`config.mk`:
```
export PLATFORM = asap7
export DESIGN_NAME = hci_core_mux_static_ctrl
export DESIGN_NICKNAME = d
export VERILOG_FILES = /design/src/rtl/hci_core_mux_static_ctrl.sv
export SDC_FILE = /design/constraint.sdc
export NUM_CORES = 1
export LEC_CHECK = 0
export ABC_AREA = 1
export BUFFER_PORTS_ARGS = -buffer_cell BUFx2_ASAP7_75t_R
export CAP_MARGIN = 10
export CORE_MARGIN = 1.5
export CORE_UTILIZATION = 35
export CORNER = TC
export DETAILED_ROUTE_END_ITERATION = 7
export GPL_ROUTABILITY_DRIVEN = 0
export HOLD_SLACK_MARGIN = 12.0
export PLACE_DENSITY = 0.63
export SETUP_SLACK_MARGIN = 5.0
export SLEW_MARGIN = 20
export SYNTH_ARGS = -nofsm -noshare
export SYNTH_HDL_FRONTEND = slang
export SYNTH_SLANG_ARGS = --single-unit
```
`constraint.sdc`:
```
# times in ps, capacitances in fF
create_clock -name clk_i -period 553 [get_ports clk_i]
set_clock_uncertainty 15 [all_clocks]
set_input_delay 55.3 -clock clk_i [delete_from_list [all_inputs] [get_ports clk_i]]
set_output_delay 55.3 -clock clk_i [all_outputs]
set_load 0.5 [all_outputs]
```
`src/rtl/hci_core_mux_static_ctrl.sv`:
```
// Select/handshake controller for the HCI static mux: drains all
// outstanding transactions before moving sel_o to a new channel.
//
// Ports:
//   clk_i, rst_ni (sync, active-low), clear_i (sync soft clear)
//   switch_req_i/switch_sel_i -> switch_ack_o, busy_o, sel_o
//   mux_req_i -> tcdm_req_o ; tcdm_gnt_i -> mux_gnt_o
//   r_valid_i & r_ready_i retire responses ; cnt_o outstanding count
//   err_o sticky protocol error (underflow or bad target)
module hci_core_mux_static_ctrl #(
  parameter int unsigned NB_CHAN         = 2,
  parameter int unsigned MAX_OUTSTANDING = 8,
  parameter int unsigned DEFAULT_SEL     = 0,
  localparam int unsigned SW = $clog2(NB_CHAN-1)+1,
  localparam int unsigned CW = $clog2(MAX_OUTSTANDING+1)
) (
  input  logic          clk_i,
  input  logic          rst_ni,
  input  logic          clear_i,
  input  logic          switch_req_i,
  input  logic [SW-1:0] switch_sel_i,
  output logic          switch_ack_o,
  output logic          busy_o,
  output logic [SW-1:0] sel_o,
  input  logic          mux_req_i,
  output logic          mux_gnt_o,
  output logic          tcdm_req_o,
  input  logic          tcdm_gnt_i,
  input  logic          r_valid_i,
  input  logic          r_ready_i,
  output logic [CW-1:0] cnt_o,
  output logic          err_o
);

  typedef enum logic [1:0] {
    RUN    = 2'd0,
    DRAIN  = 2'd1,
    SWITCH = 2'd2
  } state_e;

  state_e        state_q;
  logic [SW-1:0] sel_q;
  logic [SW-1:0] tgt_q;
  logic [CW-1:0] cnt_q;
  logic          pend_q;
  logic          ack_q;
  logic          busy_q;
  logic          err_q;

  logic allow;
  logic below_max;
  logic inc;
  logic dec;
  logic tgt_ok;

  assign below_max = cnt_q < CW'(MAX_OUTSTANDING);

  // In DRAIN only a request already on the bus may complete;
  // new requests stay blocked until the select has moved.
  always_comb begin
    allow = 1'b0;
    unique case (state_q)
      RUN:     allow = below_max;
      DRAIN:   allow = pend_q & below_max;
      SWITCH:  allow = 1'b0;
      default: allow = 1'b0;
    endcase
  end

  assign tcdm_req_o = mux_req_i & allow;
  assign mux_gnt_o  = tcdm_gnt_i & tcdm_req_o;

  assign inc    = tcdm_req_o & tcdm_gnt_i;
  assign dec    = r_valid_i & r_ready_i;
  assign tgt_ok = 32'(tgt_q) < NB_CHAN;

  always_ff @(posedge clk_i) begin
    if (!rst_ni || clear_i) begin
      state_q <= RUN;
      sel_q   <= SW'(DEFAULT_SEL);
      tgt_q   <= SW'(DEFAULT_SEL);
      cnt_q   <= '0;
      pend_q  <= 1'b0;
      ack_q   <= 1'b0;
      busy_q  <= 1'b0;
      err_q   <= 1'b0;
    end else begin
      pend_q <= (tcdm_req_o & ~tcdm_gnt_i)
              | (pend_q & mux_req_i & ~inc);

      if (inc && !dec) begin
        cnt_q <= cnt_q + CW'(1);
      end else if (dec && !inc) begin
        if (cnt_q == '0) err_q <= 1'b1;
        else             cnt_q <= cnt_q - CW'(1);
      end

      ack_q <= 1'b0;

      unique case (state_q)
        RUN: begin
          if (switch_req_i) begin
            tgt_q   <= switch_sel_i;
            state_q <= DRAIN;
            busy_q  <= 1'b1;
          end
        end
        DRAIN: begin
          // A grant this cycle adds one more response to wait for.
          if (cnt_q == '0 && !pend_q && !inc) begin
            state_q <= SWITCH;
            ack_q   <= 1'b1;
            if (tgt_ok) sel_q <= tgt_q;
            else        err_q <= 1'b1;
          end
        end
        SWITCH: begin
          state_q <= RUN;
          busy_q  <= 1'b0;
        end
        default: begin
          state_q <= RUN;
          busy_q  <= 1'b0;
        end
      endcase
    end
  end

  assign switch_ack_o = ack_q;
  assign busy_o       = busy_q;
  assign sel_o        = sel_q;
  assign cnt_o        = cnt_q;
  assign err_o        = err_q;

endmodule

```
==> impl_metrics.py, run 1 <==
metrics = {
    "sta": {
        "maxSlewViolCount": 0,
        "setup_viol": 0,
        "rsz0062_at_grt": "no",
        "finalHoldViolCount": 0,
        "worst_pin_slew_ps": 59.8,
        "post-route-min-period_ps": 281,
        "fmax_ghz": 3.56,
        "relSlewSlack_pct": 81.3,
        "fin_hold_ws_ps": 27.2,
        "finalCritPeriodShare_pct": 50.9,
        "fin_ws_ps": 272,
        "setup_tns_ps": 0,
    },
    "critical_path": {
        "end_kind": "primary output",
        "cp.required_ps": 483,
        "reg2reg_from": "state_q[1]$_SDFFE_PP0P_",
        "critPathLaunch": "state_q[1]$_SDFFE_PP0P_",
        "crit_fanout": 7,
        "cp_slowest_stage_delay_ps": 74,
        "path_buf_inv": 1,
        "path_class": "flip-flop to primary output",
        "cp_slowest_cell": "DFFHQNx1",
        "rrSetupSlack_ps": 285,
        "critPathLaunchType": "flip-flop",
        "crit_chain": "OAI21x1, NOR3x2, BUFx2",
        "arrival_ps": 211,
        "cp_top_family": "flip-flops",
    },
    "clock_tree": {
        "cts_buffers": 3,
        "clk_path_buf_depth": 2,
        "clk_latency_ps": 42,
        "cts_tree": "done",
        "htree_levels": 1,
        "clk_pin_slew_ps": 25,
        "postCtsHoldBufs": 0,
        "post_cts_resized": 0,
        "cts_setup_buffers": 0,
        "cts_sinks": 12,
        "root_buffer": "BUFx2",
    },
    "layout": {
        "syn2layout_area_growth_pct": 27.5,
        "final_cells": 138,
        "drive_above_1_share_pct": 39.0,
        "design_area_um2": 12.8,
        "final_cell_mix": "BUFx2, INVx1, DFFHQNx1",
        "n_antenna_cell": 0,
        "final_common_cell": "BUFx2",
        "fillers": 145,
        "nets": 110,
    },
    "drt": {
        "wl_m2_um": 71,
        "wl_m4_um": 19,
        "ant_nets": 0,
        "drc": 0,
        "drtIter0Drc": 6,
        "vias": 673,
        "via_per_inst": 4.88,
        "route.m3.wl_um": 74,
        "post_drt_wl_per_cell_um": 1.28,
        "first_pass_iters": 2,
        "drt_wl_total_um": 177,
    },
    "power_and_ir_drop": {
        "vdd_drop_max_mv": 1.73,
        "powerDensity_nw_per_um2": 4610,
        "cellLeakagePower_nw": 10.8,
    },
    "global_route": {
        "grt_usage_pct": 3.48,
        "grt_overflow": 0,
        "grt_pass1_wl_um": 303,
        "grt_max_degree": 9,
        "grt_pass1_vias": 704,
    },
    "logic_synthesis": {
        "synth_area_um2": 10.0,
        "syn_nets": 87,
        "yosysTopAreaCellShare_pct": 34.9,
        "synth_top_area_cell": "DFFHQNx1",
        "ys.flop_type": "DFFHQNx1",
        "ys_seq_area_share_pct": 34.9,
        "ys_types": 26,
        "synth_area_leaders": "DFFHQNx1, AOI21x1, INVx1",
        "synth-seq-cells": 12,
        "synth_cells": 78,
        "synthArstFlopShare_pct": 0,
        "syn_avg_cell_area_um2": 0.129,
        "ys_warn_count": 1,
    },
    "die": {
        "core_um2": 27.1,
        "io_pins": 19,
        "die_w_um": 8.35,
        "row_count": 19,
        "design.die.area_um2": 69.8,
        "start_util_pct": 36.9,
        "die_h_um": 8.35,
    },
    "placement": {
        "place_ws_ps": 280,
        "io_buffer_count": 18,
        "place_area_um2": 12.5,
        "placedCellCount": 134,
        "post-dp-hpwl_um": 149,
    },
    "run_status": {
        "outcome": "complete, no violations",
    },
    "worst_hold_path": {
        "hold_start": "switch_sel_i",
        "min-delay-path-class": "input pin to flip-flop",
    },
    "job": {
        "maxCapViolCount": 0,
    },
}
per-layer routing:
layer  vias up  share of wire [%]  GRT usage (%)
M1         288                  -              -
M2         341                 40           7.49
M3          32                 42           6.02
M4          12                 11           2.44
M5           0                6.2           1.27
M6           0                  0              0
M7           -                  0              0
where the power goes:
part / internal [mW] / total, mW / switching, mW
sequential: 0.0267 / 0.0276 / 0.000941
combinational: 0.00582 / 0.0130 / 0.00722
clock: 0.00886 / 0.0182 / 0.00939
total: 0.0414 / 0.0589 / 0.0176
stage by stage:
stage | utilization (%) | power, mW
after floorplan | - | 0.0390
after global placement | 45.9 | 0.0419
after detailed placement | 45.9 | 0.0420
after CTS | 47.1 | 0.0596
after global routing | 47.1 | 0.0611
final | 47.1 | 0.0589
worst reg2reg max path: stages (launching register included):
cell	delay, ps
DFFHQNx1	74
OAI21x1	31
NOR3x2	35
INVx5	14
AND3x4	27
INVx3	10
NAND2x2	13
XOR2x1	28
NOR2x1	12
synthesized netlist by cell type (2+ instances only):
cell type  number
NOR2x1          4
OAI21x1         3
INVx1          15
NAND3x1         2
AO21x1          3
XOR2x1          3
NAND2x1         3
INVx2           2
AND3x1          4
DFFHQNx1       12
AOI21x1         8
AND2x2          3
NAND2x2         3
cells by family (layout without fill, tap and decap cells):
| kind of cell | count (synthesis) | count (layout) | synth area share [%] |
|---|---|---|---|
| AO/OA/AOI/OAI | 18 | 18 | 20.2 |
| flip-flops | 12 | 12 | 34.9 |
| AND/OR/NAND/NOR | 26 | 26 | 30.2 |
| XOR/XNOR | 3 | 3 | 5.23 |
| buffers and inverters | 19 | 41 | 9.45 |
registers in the layout (all words and copies together), names as in the netlist:
register,cells
busy_o,1
cnt_o,4
err_o,1
pend_q,1
sel_o,1
state_q,2
switch_ack_o,1
tgt_q,1
layout make-up:
class,count,area (um^2),share of cell area [%]
multi-input combinational,47,5.58,43.7
sequential,12,3.50,27.4
timing repair buffer,18,1.31,10.3
tap,38,1.11,8.67
inverter,19,0.948,7.41
clock buffer,4,0.335,2.62
path summary, 6_finish.rpt:
path | endpoint | cells past startpoint
worst max-delay path | mux_gnt_o | 3
worst min-delay path | tgt_q$_SDFFE_PP0P_ | 2
worst max register to register | cnt_o[0]$_SDFFE_PP0P_ | 8
worst min register to register | busy_o$_SDFFE_PP0P_ | 3
(Power assumes the default switching activity.)
==> run 2: changes to the inputs <==
Clock period 553 ps to 260 ps, I/O delays scaled along.
==> impl_metrics.py, run 2 (synthesis results as in run 1) <==
metrics = {
    "run_status": {
        "outcome": "complete, no violations",
    },
    "layout": {
        "syn2layout_area_growth_pct": 44.6,
        "fillers": 172,
        "drive_above_1_share_pct": 48.3,
        "final_common_cell": "BUFx2",
        "n_antenna_cell": 0,
        "nets": 129,
        "largest_register_ffs": 4,
        "final_cell_mix": "BUFx2, INVx1, BUFx3",
        "final_cells": 156,
    },
    "drt": {
        "ant_nets": 0,
        "drtIter0Drc": 10,
        "post_drt_wl_per_cell_um": 1.22,
        "vias": 745,
        "first_pass_iters": 2,
        "wl_m2_um": 69,
        "drt_wl_total_um": 191,
        "wl_m4_um": 17,
        "drc": 0,
        "route.m3.wl_um": 92,
        "via_per_inst": 4.78,
    },
    "global_route": {
        "grt_pass1_vias": 753,
        "grt_usage_pct": 3.57,
        "grt_overflow": 0,
        "grt_max_degree": 9,
        "grt_pass1_wl_um": 309,
    },
    "placement": {
        "place_ws_ps": 4.84,
        "post-dp-hpwl_um": 154,
        "io_buffer_count": 18,
        "placedCellCount": 142,
    },
    "clock_tree": {
        "cts_tree": "done",
        "clk_latency_ps": 40,
        "root_buffer": "BUFx2",
        "clk_pin_slew_ps": 21,
        "cts_sinks": 12,
        "clk_path_buf_depth": 2,
        "htree_levels": 1,
        "cts_buffers": 3,
    },
    "power_and_ir_drop": {
        "p_total_mw": 0.124,
        "cellLeakagePower_nw": 13.7,
        "powerDensity_nw_per_um2": 8580,
        "vdd_drop_max_mv": 3.73,
    },
    "sta": {
        "maxSlewViolCount": 0,
        "finalHoldViolCount": 0,
        "finalCritPeriodShare_pct": 98.8,
        "setup_viol": 0,
        "fmax_ghz": 3.89,
        "setup_tns_ps": 0,
        "fin_ws_ps": 3.08,
        "post-route-min-period_ps": 257,
        "rsz0062_at_grt": "yes",
        "relSlewSlack_pct": 82.3,
        "worst_pin_slew_ps": 56.5,
    },
    "critical_path": {
        "cp.required_ps": 219,
        "path_class": "flip-flop to primary output",
        "end_kind": "primary output",
        "critPathLaunchType": "flip-flop",
        "crit_fanout": 5,
        "arrival_ps": 216,
    },
    "die": {
        "die_w_um": 8.35,
        "start_util_pct": 36.9,
        "core_um2": 27.1,
        "die_h_um": 8.35,
        "row_count": 19,
        "design.die.area_um2": 69.8,
        "io_pins": 19,
    },
    "job": {
        "maxCapViolCount": 0,
    },
    "worst_hold_path": {
        "min-delay-path-class": "input pin to flip-flop",
    },
}
run 2: metrics by stage:
step / cell area (um^2) / hold slack, ps / utilization (%)
after global placement: 13.2 / 47.4 / 48.4
after detailed placement: 13.2 / 47.3 / 48.4
after CTS: 13.9 / 12.8 / 51.2
after floorplan: 10.0 / 30.4 / -
after global routing: 14.5 / 13.4 / 53.4
final: 14.5 / 12.8 / 53.4
run 2: what timing repair did:
action,CTS,global route
hold buffers,4,0
resized for setup,2,2
endpoints found under the setup margin,2,6
hold endpoints to repair,9,0
pin swaps,3,6
setup buffers,2,5
run 2: worst paths after layout:
kind | start | to | slack, ps | depth (start not counted)
max | pend_q$_SDFF_PP0_ | mux_gnt_o | 3 | 5
min | clear_i | cnt_o[2]$_SDFFE_PP0P_ | 13 | 5
max reg2reg | pend_q$_SDFF_PP0_ | cnt_o[0]$_SDFFE_PP0P_ | 5 | 9
min reg2reg | busy_o$_SDFFE_PP0P_ | busy_o$_SDFFE_PP0P_ | 51 | 3
run 2: cell type report:
type / count / area, um^2 / area share (%)
tap: 38 / 1.11 / 7.64
clock buffer: 3 / 0.219 / 1.51
inverter: 19 / 0.948 / 6.53
multi-input combinational: 47 / 5.69 / 39.2
sequential: 12 / 3.50 / 24.1
timing repair buffer: 37 / 3.05 / 21.0
run 2: routing by layer:
metal | vias to the layer above | share of wire, % | track usage [%]
M7 | - | 0 | 0
M6 | 0 | 0 | 0
M5 | 0 | 6.3 | 2.30
M4 | 13 | 8.9 | 2.03
M3 | 30 | 48 | 6.56
M2 | 377 | 36 | 6.80
M1 | 325 | - | -
run 2: where the power goes:
| group | internal, mW | switching (mW) |
|---|---|---|
| Sequential | 0.0570 | 0.00120 |
| Combinational | 0.0196 | 0.0182 |
| Clock | 0.0119 | 0.0166 |
| Total | 0.0884 | 0.0360 |
run 2: critical path, cell delays in order (launching register included):
cell,delay (ps)
DFFHQNx1,60
INVx2,12
OAI21x1,22
NOR3x2,34
BUFx6f,28
BUFx6f,16
==> run 3: changes to the inputs <==
Settings changed: ABC_AREA 1 to not set, CORE_UTILIZATION 35 to 50, PLACE_DENSITY 0.63 to 0.82.
==> impl_metrics.py, run 3 <==
metrics = {
    "critical_path": {
        "path_class": "flip-flop to primary output",
        "critPathLaunchType": "flip-flop",
        "crit_chain": "AND4x1, OAI21x1, BUFx6f, INVx1, BUFx2",
        "cp.required_ps": 219,
        "end_kind": "primary output",
        "arrival_ps": 206,
        "path_buf_inv": 3,
        "cp_slowest_cell": "DFFHQNx1",
        "cp_top_family": "flip-flops",
        "crit_fanout": 4,
        "cp_slowest_stage_delay_ps": 60,
    },
    "layout": {
        "final_cells": 142,
        "fillers": 99,
        "n_antenna_cell": 0,
        "design_area_um2": 13.0,
        "final_cell_mix": "BUFx2, INVx1, DFFHQNx1",
        "syn2layout_area_growth_pct": 32.8,
        "largest_register_ffs": 4,
        "nets": 122,
        "drive_above_1_share_pct": 44.6,
        "final_common_cell": "BUFx2",
    },
    "placement": {
        "place_area_um2": 12.1,
        "placedCellCount": 131,
        "io_buffer_count": 18,
        "post-dp-hpwl_um": 154,
        "place_ws_ps": 43.4,
    },
    "die": {
        "io_pins": 19,
        "start_util_pct": 55.4,
        "die_h_um": 7.43,
        "die_w_um": 7.43,
        "design.die.area_um2": 55.2,
        "row_count": 15,
        "core_um2": 17.7,
    },
    "logic_synthesis": {
        "ys_types": 23,
        "synthArstFlopShare_pct": 0,
        "ys.flop_type": "DFFHQNx1",
        "synth.most_common_cell": "INVx1",
        "synth_area_um2": 9.81,
        "synth_top_area_cell": "DFFHQNx1",
        "syn_nets": 90,
        "yosysTopAreaCellShare_pct": 35.7,
        "synth-seq-cells": 12,
        "ys_seq_area_share_pct": 35.7,
        "synth_area_leaders": "DFFHQNx1, AND3x1, AO21x1",
        "ys_warn_count": 1,
        "syn_avg_cell_area_um2": 0.121,
        "synth_top_cells_by_count": "INVx1, DFFHQNx1, AND3x1",
        "synth_cells": 81,
    },
    "sta": {
        "fin_hold_ws_ps": 23.3,
        "finalHoldViolCount": 0,
        "post-route-min-period_ps": 247,
        "maxSlewViolCount": 0,
        "fin_ws_ps": 13.0,
        "fmax_ghz": 4.05,
        "finalCritPeriodShare_pct": 95.0,
        "relSlewSlack_pct": 79.1,
        "worst_pin_slew_ps": 67.0,
        "rsz0062_at_grt": "no",
        "setup_tns_ps": 0,
        "setup_viol": 0,
    },
    "clock_tree": {
        "cts_sinks": 12,
        "cts_tree": "done",
        "root_buffer": "BUFx2",
        "clk_pin_slew_ps": 24,
        "htree_levels": 1,
        "cts_buffers": 3,
        "clk_path_buf_depth": 2,
        "clk_latency_ps": 41,
    },
    "drt": {
        "route.m3.wl_um": 96,
        "wl_m4_um": 25,
        "first_pass_iters": 1,
        "drtIter0Drc": 0,
        "drc": 0,
        "vias": 884,
        "drt_wl_total_um": 199,
        "ant_nets": 0,
        "via_per_inst": 6.23,
        "wl_m2_um": 68,
        "post_drt_wl_per_cell_um": 1.40,
    },
    "global_route": {
        "m2_usage_pct": 8.73,
        "grt_pass1_wl_um": 326,
        "grt_use_m4_pct": 2.17,
        "grt_overflow": 0,
        "grt_pass1_vias": 773,
        "grt_use_m3_pct": 8.70,
        "grt_max_degree": 11,
        "busiest_layer": "M2",
        "grt_usage_pct": 4.41,
    },
    "run_status": {
        "outcome": "complete, no violations",
    },
    "power_and_ir_drop": {
        "cellLeakagePower_nw": 12.1,
        "powerDensity_nw_per_um2": 8810,
        "vdd_drop_max_mv": 2.43,
    },
    "job": {
        "maxCapViolCount": 0,
    },
    "worst_hold_path": {
        "min-delay-path-class": "input pin to flip-flop",
    },
}
## run 3: changes by cell type after synthesis, sizes merged, moves of 3 or more
cell   previous run  this run
AND3              6        11
AO21              3         7
AOI21             8         1
BUF               0         4
INV              19        14
NAND2             6         3
XOR2              3         0
## run 3: worst min-delay path, delay by kind of cell
| family | cells | cell delay [ps] |
|---|---|---|
| buffers and inverters | 2 | 34 |
| AO/OA/AOI/OAI | 1 | 19 |
| AND/OR/NAND/NOR | 1 | 16 |
## run 3: path summary, 6_finish.rpt
path | to | depth (start not counted) | start | slack, ps
max reg2reg | cnt_o[2]$_SDFFE_PP0P_ | 6 | cnt_o[3]$_SDFFE_PP0P_ | 26
max | mux_gnt_o | 5 | cnt_o[3]$_SDFFE_PP0P_ | 13
min reg2reg | err_o$_SDFFE_PP0P_ | 2 | err_o$_SDFFE_PP0P_ | 53
min | pend_q$_SDFF_PP0_ | 4 | mux_req_i | 23
## run 3: routing by layer
metal | share of wire (%) | vias up
M7 | 0 | -
M6 | 0 | 0
M5 | 4.0 | 0
M4 | 13 | 16
M3 | 48 | 62
M2 | 34 | 462
M1 | - | 344
## run 3: final cells by class
class / count / area (um^2) / share of cell area (%)
clock buffer: 4 / 0.335 / 2.57
inverter: 14 / 0.612 / 4.70
sequential: 12 / 3.50 / 26.8
timing repair buffer: 31 / 2.43 / 18.7
multi-input combinational: 51 / 5.28 / 40.5
tap: 30 / 0.875 / 6.71
## run 3: per-stage QoR
step,power [mW],util (%)
final,0.115,73.6
after global routing,0.118,73.6
after CTS,0.114,72.2
after detailed placement,0.0773,68.3
after global placement,0.0770,68.3
after floorplan,0.0720,-
## run 3: cell families (layout without fill, tap and decap cells)
logic type / count (synthesis) / count (layout) / share of synthesized area (%)
AND/OR/NAND/NOR: 30 / 30 / 28.2
AO/OA/AOI/OAI: 21 / 21 / 25.6
flip-flops: 12 / 12 / 35.7
buffers and inverters: 18 / 49 / 10.5
## run 3: power breakdown
part | total [mW] | internal [mW] | switching (mW) | leakage (nW)
registers | 0.0573 | 0.0561 | 0.00114 | 2.65
clock network | 0.0373 | 0.0188 | 0.0185 | 0.341
logic | 0.0202 | 0.0110 | 0.00924 | 9.15
## run 3: repair_timing
item / in CTS / in global routing
setup buffers: 0 / 2
pin swaps: 0 / 1
hold endpoints to repair: 7 / 1
gates resized for setup: 1 / 0
setup endpoints to repair: 1 / 1
hold buffers: 4 / 1
